### src/rtl/video_pattern_gen.sv
// Video raster timing plus selectable RGB test patterns (ramp, bars, grid, black).
// Define PATTERN_NOISE_EN to add saturating LFSR dither noise on active pixels.
module video_pattern_gen #(
  parameter int unsigned COLOR_W      = 6,
  parameter int unsigned H_TOTAL      = 768,
  parameter int unsigned H_ACT_START  = 20,
  parameter int unsigned H_ACT_END    = 680,
  parameter int unsigned H_SYNC_START = 707,
  parameter int unsigned V_TOTAL      = 312,
  parameter int unsigned V_ACT_START  = 10,
  parameter int unsigned V_ACT_END    = 306,
  parameter int unsigned V_SYNC_START = 308,
  parameter int unsigned SCROLL_STEP  = 6
) (
  input  logic               clk_pix,
  input  logic               reset_n,
  input  logic               ce_pix,
  input  logic [1:0]         mode,
  output logic [9:0]         hcount,
  output logic [8:0]         vcount,
  output logic [COLOR_W-1:0] R,
  output logic [COLOR_W-1:0] G,
  output logic [COLOR_W-1:0] B,
  output logic               HS,
  output logic               VS,
  output logic               HBlank,
  output logic               VBlank,
  output logic               DE,
  output logic               CSYNC,
  output logic               frame_start
);

  localparam int unsigned BAR_W = (H_ACT_END - H_ACT_START + 1) / 8;

  localparam logic [9:0] HTotM1 = 10'(H_TOTAL - 1);
  localparam logic [9:0] HActS  = 10'(H_ACT_START);
  localparam logic [9:0] HActE  = 10'(H_ACT_END);
  localparam logic [9:0] HSyncS = 10'(H_SYNC_START);
  localparam logic [8:0] VTotM1 = 9'(V_TOTAL - 1);
  localparam logic [8:0] VActS  = 9'(V_ACT_START);
  localparam logic [8:0] VActE  = 9'(V_ACT_END);
  localparam logic [8:0] VSyncS = 9'(V_SYNC_START);
  localparam logic [9:0] BarWM1 = 10'(BAR_W - 1);
  localparam logic [3:0] HActS4 = 4'(H_ACT_START);
  localparam logic [3:0] VActS4 = 4'(V_ACT_START);

  logic [9:0] hc_q, hc_d;
  logic [8:0] vc_q, vc_d;
  logic [9:0] scroll_q, scroll_d;
  logic [1:0] mode_q, mode_d;
  logic [9:0] bar_pos_q, bar_pos_d;
  logic [2:0] bar_idx_q, bar_idx_d;

  logic h_wrap, v_wrap, h_act;
  logic hblank, vblank, hs, vs, de;
  logic [3:0] xa4, ya4;
  logic [9:0] idx;
  logic [COLOR_W-1:0] gray, r_pat, g_pat, b_pat, r_fin, g_fin, b_fin;
  logic unused_idx;

  assign h_wrap = (hc_q == HTotM1);
  assign v_wrap = (vc_q == VTotM1);
  assign h_act  = (hc_q >= HActS) && (hc_q <= HActE);

  assign hblank = (hc_q < HActS) || (hc_q > HActE);
  assign vblank = (vc_q < VActS) || (vc_q > VActE);
  assign hs     = (hc_q >= HSyncS);
  assign vs     = (vc_q >= VSyncS);
  assign de     = !hblank && !vblank;

  // Only the low nibble of the active-relative coordinates matters for the grid.
  assign xa4 = hc_q[3:0] - HActS4;
  assign ya4 = vc_q[3:0] - VActS4;

  // Triangle ramp: rises over idx 0..511, falls over 512..1023.
  assign idx        = scroll_q + {vc_q[7:0], 2'b00};
  assign gray       = idx[9] ? ~idx[8 -: COLOR_W] : idx[8 -: COLOR_W];
  assign unused_idx = ^idx[8-COLOR_W:0];

  always_comb begin
    hc_d      = hc_q;
    vc_d      = vc_q;
    scroll_d  = scroll_q;
    mode_d    = mode_q;
    bar_pos_d = bar_pos_q;
    bar_idx_d = bar_idx_q;
    if (h_wrap) begin
      hc_d      = '0;
      bar_pos_d = '0;
      bar_idx_d = '0;
      if (v_wrap) begin
        vc_d     = '0;
        scroll_d = scroll_q + 10'(SCROLL_STEP);
        mode_d   = mode;
      end else begin
        vc_d = vc_q + 9'd1;
      end
    end else begin
      hc_d = hc_q + 10'd1;
      if (h_act) begin
        if (bar_pos_q == BarWM1) begin
          bar_pos_d = '0;
          if (bar_idx_q != 3'd7) bar_idx_d = bar_idx_q + 3'd1;
        end else begin
          bar_pos_d = bar_pos_q + 10'd1;
        end
      end
    end
  end

  always_comb begin
    r_pat = '0;
    g_pat = '0;
    b_pat = '0;
    case (mode_q)
      2'd0: begin
        r_pat = gray;
        g_pat = gray;
        b_pat = gray;
      end
      2'd1: begin
        // Bar order 111,110,011,010,101,100,001,000 decodes to these index bits.
        r_pat = {COLOR_W{~bar_idx_q[1]}};
        g_pat = {COLOR_W{~bar_idx_q[2]}};
        b_pat = {COLOR_W{~bar_idx_q[0]}};
      end
      2'd2: begin
        if (xa4 == 4'd0 || ya4 == 4'd0) begin
          r_pat = '1;
          g_pat = '1;
          b_pat = '1;
        end
      end
      default: ;
    endcase
  end

`ifdef PATTERN_NOISE_EN
  logic [22:0]        lfsr_q, lfsr_d;
  logic [COLOR_W-1:0] noise;

  function automatic logic [COLOR_W-1:0] sat_sub(input logic [COLOR_W-1:0] c,
                                                 input logic [COLOR_W-1:0] n);
    return (c >= n) ? c - n : '0;
  endfunction

  assign lfsr_d = {lfsr_q[21:0], lfsr_q[22] ^ lfsr_q[17]};
  assign noise  = {lfsr_q[0], lfsr_q[1], {(COLOR_W-2){lfsr_q[2]}}};
  assign r_fin  = sat_sub(r_pat, noise);
  assign g_fin  = sat_sub(g_pat, noise);
  assign b_fin  = sat_sub(b_pat, noise);

  always_ff @(posedge clk_pix) begin
    if (!reset_n) begin
      lfsr_q <= 23'h000001;
    end else if (ce_pix) begin
      lfsr_q <= lfsr_d;
    end
  end
`else
  assign r_fin = r_pat;
  assign g_fin = g_pat;
  assign b_fin = b_pat;
`endif

  always_ff @(posedge clk_pix) begin
    if (!reset_n) begin
      hc_q        <= '0;
      vc_q        <= '0;
      scroll_q    <= '0;
      mode_q      <= '0;
      bar_pos_q   <= '0;
      bar_idx_q   <= '0;
      hcount      <= '0;
      vcount      <= '0;
      R           <= '0;
      G           <= '0;
      B           <= '0;
      HS          <= 1'b0;
      VS          <= 1'b0;
      HBlank      <= 1'b0;
      VBlank      <= 1'b0;
      DE          <= 1'b0;
      CSYNC       <= 1'b0;
      frame_start <= 1'b0;
    end else if (ce_pix) begin
      hc_q        <= hc_d;
      vc_q        <= vc_d;
      scroll_q    <= scroll_d;
      mode_q      <= mode_d;
      bar_pos_q   <= bar_pos_d;
      bar_idx_q   <= bar_idx_d;
      hcount      <= hc_q;
      vcount      <= vc_q;
      R           <= de ? r_fin : '0;
      G           <= de ? g_fin : '0;
      B           <= de ? b_fin : '0;
      HS          <= hs;
      VS          <= vs;
      HBlank      <= hblank;
      VBlank      <= vblank;
      DE          <= de;
      CSYNC       <= ~(hs ^ vs);
      frame_start <= (hc_q == 10'd0) && (vc_q == 9'd0);
    end
  end

endmodule
### config.mk
export PLATFORM = ihp-sg13g2
export DESIGN_NAME = video_pattern_gen
export DESIGN_NICKNAME = d
export VERILOG_FILES = /design/src/rtl/video_pattern_gen.sv
export SDC_FILE = /design/constraint.sdc
export NUM_CORES = 1
export LEC_CHECK = 0
export BUFFER_PORTS_ARGS = -buffer_cell sg13g2_buf_1
export CORE_ASPECT_RATIO = 1.25
export CORE_UTILIZATION = 40
export DETAILED_ROUTE_END_ITERATION = 12
export SETUP_SLACK_MARGIN = 0.5
export SKIP_LAST_GASP = 1
export SLEW_MARGIN = 20
export SYNTH_ARGS = -nofsm -noshare
export SYNTH_HDL_FRONTEND = slang
export SYNTH_SLANG_ARGS = --single-unit
### constraint.sdc
create_clock -name clk_pix -period 1.7 [get_ports clk_pix]
set_input_delay 0.085 -clock clk_pix [delete_from_list [all_inputs] [get_ports clk_pix]]
set_output_delay 0.085 -clock clk_pix [all_outputs]
set_load 0.02 [all_outputs]
==> metrics.txt <==
outcome complete, but fails checks; violated checks max-fanout violations; max-capacitance violation count 0; Switching Power 0.7508 mW; maximum clock skew at final layout slightly above 0.01 ns; number of global-route vias before repair approximately 4600; final-report max-slew violation count 0; global-route Metal3 utilization between 10% and 20%; number of nets still failing antenna checks after routing 0; worst-case register-to-register setup slack around 0.16 ns; overall fraction of global-route tracks in use 7.550%; clock tree sinks 87; register bit total from synthesis 87; Worst path slowest cell sg13g2_dfrbpq_2; Synth top area share 48.11%; synthesis-to-finish area growth 32.71%; Yosys top cell by area sg13g2_dfrbpq_1; detailed-route DRC error count 0; Rows 43; number of hold buffers added after cts 0; endpoint required time on the critical path about 1.9 ns; RR Startpoint vc_q[3]; overall die width roughly 170 um; HPWL after detailed placement between 10000 and 15000 um; Final TNS setup 0 ns; CTS tree built; worst-case headroom to the max-slew limit between 90 and 100%; relative contribution of combinational cells to total power about 2.2%; sequential share of the synthesized area between 40% and 50%; share of the synthesized netlist area taken by xor and xnor gates roughly 7.4%; length of the first detailed-routing pass in iterations 5; final WL around 18000 um; mux share of post-synthesis cell area around 1.0%; Synth Instances between 500 and 600; kind of end point of the critical path register; Critical Path Max Stage Delay 0.20 ns; Avg Cell Area, Syn 15.41 um2; post-detailed-route via-to-cell ratio around 5.7; global-route wire length before repair slightly below 30000 um; clock transition at the registers of the reported paths 0.03 ns; Core ar. 21530 um2; Setup crit start kind register; total internal power approximately 4.2 mW; P per Cell Area about 420 nW/um2; CP Data Arrival Time around 1.7 ns; Hold Path Class in -> reg; worst-path fanout max 5; count of boundary I/O pins 49; routed length per placed instance approximately 22 um; IR drop worst, VDD ~4.7 mV; final standard cell utilization of the core 54.60%; Min-Delay Path Depth 3; Hold Violations, Final 0; Switching Share approximately 15%; number of tap instances 0; Iter 0 DRT Violations 275; share of the cycle needed by the critical path after routing around nine tenths; total overflow reported by the global router 0; length of routed Metal4 wiring around 1000 um; Metal4 layer usage reported by global route less than 1%; pins over their fanout limit 1; worst min-delay path startpoint mode[0]; cell types with the largest area share after synthesis sg13g2_dfrbpq_1 (48%), sg13g2_nand2_1 (6.9%), sg13g2_a21oi_1 (6.3%), sg13g2_nor2_1 (4.7%), sg13g2_xnor2_1 (4.4%); Syn. warnings 1; antenna violations before repair 0; Unique masters post-synth 32; root buffer cell sg13g2_buf_8; clock share of power about two fifths; simple-gate area share of the yosys netlist roughly a quarter; minimum clock period about 1.5 ns; count leader, synth sg13g2_dfrbpq_1; Placement Setup Slack about 0.057 ns; most used routing layer Metal2; Post-synth top cells sg13g2_dfrbpq_1 (87), sg13g2_nand2_1 (84), sg13g2_a21oi_1 (62), sg13g2_nor2_1 (57), sg13g2_buf_1 (43); initial cell density of the core between 40% and 50%; via count of the routed design roughly 4700; DIE AREA around 34000 um2; largest net degree at the start of global routing 17; dominant combinational cell family by area after synthesis simple AND/OR/NAND/NOR gates; Worst Hold Path EP mode_q[0]; endpoint of the most critical register-to-register path B[2]; worst skew pair latency 0.30 ns; H-tree Lvls 4; CTS max path bufs 2; clock buffer count from CTS 17; die height a little over 200 um; count of buffers from port buffering 48; grt Metal2 use a little over a fifth; total power draw ~5 mW; routed length on Metal2 slightly above 10000 um; worst slew pin tran between 0.2 and 0.25 ns; share of final-layout standard cells stronger than drive strength 1 roughly 16%; final setup margin around 0.16 ns; number of nets in the finished design between 800 and 900; leakage dissipation slightly below 700 nW; Metal3 WL ~7100 um; sequential group share of total power 56.0%; cell count of the worst reg-to-reg path 8; routability cong. 0.4564; cell mode on critical path sg13g2_a22oi_1; total setup violations reported at the end of the flow 0; maximum clock frequency approximately 0.65 GHz; Post-synth top flop sg13g2_dfrbpq_1; area fraction in compound gates after synthesis 13.31%; FILL cells approximately 1200; RSZ-0062 raised after global routing true; critical-path cell list a22oi_1 -> o21ai_1 -> a22oi_1 -> nand4_1 -> and4_2 -> xnor2_1 -> or3_1 -> a221oi_1; Worst Setup SP vc_q[3]; area of the mapped netlist just under 9000 um2; Antenna Cells 0; Crit Path Category reg -> reg
==> state kept, by name, indices dropped and copies added (netlist names) <==
name	cells
B	6
CSYNC	1
DE	1
G	6
HBlank	1
HS	1
R	6
VBlank	1
VS	1
bar_idx_q	3
bar_pos_q	10
frame_start	1
hc_q	10
hcount	10
mode_q	2
scroll_q	9
vc_q	9
vcount	9
==> power by group through the flow <==
stage / clock, mW / sequential, mW / combinational [mW]
6_report: 2.08 / 2.79 / 0.112
5_1_grt: 2.21 / 2.79 / 0.129
4_1_cts: 2.12 / 2.79 / 0.107
3_5_place_dp: 0 / 2.82 / 0.105
3_3_place_gp: 0 / 2.82 / 0.104
2_1_floorplan: 0 / 2.82 / 0.0758
==> timing repair <==
| action | CTS | global route |
|---|---|---|
| gates resized for setup | 77 | 45 |
| gates cloned | 0 | 0 |
| setup buffers | 52 | 23 |
| pin swaps | 47 | 33 |
| setup endpoints to repair | 50 | 61 |
==> kinds of logic (layout without fill, tap and decap cells) <==
group                     count (synthesis)  in the layout
AOI/OAI and AO/OA                       119            119
xor gates and xnor gates                 45             45
and+or+nand+nor                         244            244
muxes                                     5              5
other                                     1             87
DFF                                      87             87
buffers and inverters                    74            230
==> worst max-delay path by stage <==
stage	cells past startpoint	to	slack (ns)
2_1_floorplan	11	scroll_q[9]	0.04
3_3_place_gp	8	B[2]	0.16
3_5_place_dp	8	B[2]	0.06
4_1_cts	8	G[5]	0.23
5_1_grt	10	scroll_q[7]	0.05
6_report	8	B[2]	0.16
==> layout by cell type, fill, tap and decap left out, types with 5 or more instances in the layout <==
master and instances:
sg13g2_a21o_1 7, sg13g2_a21oi_1 45, sg13g2_a21oi_2 17, sg13g2_a221oi_1 10
sg13g2_a22oi_1 11, sg13g2_and2_1 19, sg13g2_and3_1 5, sg13g2_buf_1 136
sg13g2_buf_16 16, sg13g2_buf_2 25, sg13g2_buf_4 6, sg13g2_buf_8 17
sg13g2_dfrbpq_1 73, sg13g2_dfrbpq_2 14, sg13g2_inv_1 29, sg13g2_nand2_1 73
sg13g2_nand2_2 11, sg13g2_nand2b_1 5, sg13g2_nand3_1 14, sg13g2_nand4_1 8
sg13g2_nor2_1 48, sg13g2_nor2_2 11, sg13g2_nor2b_1 8, sg13g2_nor3_1 5
sg13g2_nor4_1 6, sg13g2_o21ai_1 29, sg13g2_or2_1 6, sg13g2_tiehi 87
sg13g2_xnor2_1 27, sg13g2_xor2_1 18
==> routing by layer <==
layer	up-vias	share of wire [%]
Metal1	2392	-
Metal2	2127	56
Metal3	161	39
Metal4	2	5.7
Metal5	-	0.11
==> worst max-delay path: cells and delay by family (launching register included) <==
family	cells	cell delay [ns]
compound gates	4	0.60
simple gates	3	0.50
xor+xnor	1	0.09
flops	1	0.20
==> layout make-up <==
| type | count | area, um2 | share of cell area (%) |
|---|---|---|---|
| Sequential cell | 87 | 4287 | 36.47 |
| Multi-Input combinational cell | 413 | 4246 | 36.11 |
| Timing Repair Buffer | 183 | 1678 | 14.27 |
| Clock buffer | 17 | 749.3 | 6.373 |
| Tie cell | 87 | 631.4 | 5.370 |
| Inverter | 21 | 116.1 | 0.9877 |
| Clock inverter | 9 | 48.99 | 0.4167 |
==> metrics by stage <==
step                      instance area, um2  std cells  hold WS [ns]
after floorplan                         9696        661        0.2806
final                                  11760        817       0.06575
after detailed placement                9827        716        0.2928
after CTS                              11370        794       0.05038
after global routing                   11760        817       0.03621
after global placement                  9827        716        0.2914
Note: power is estimated with default switching activity, not from simulation.
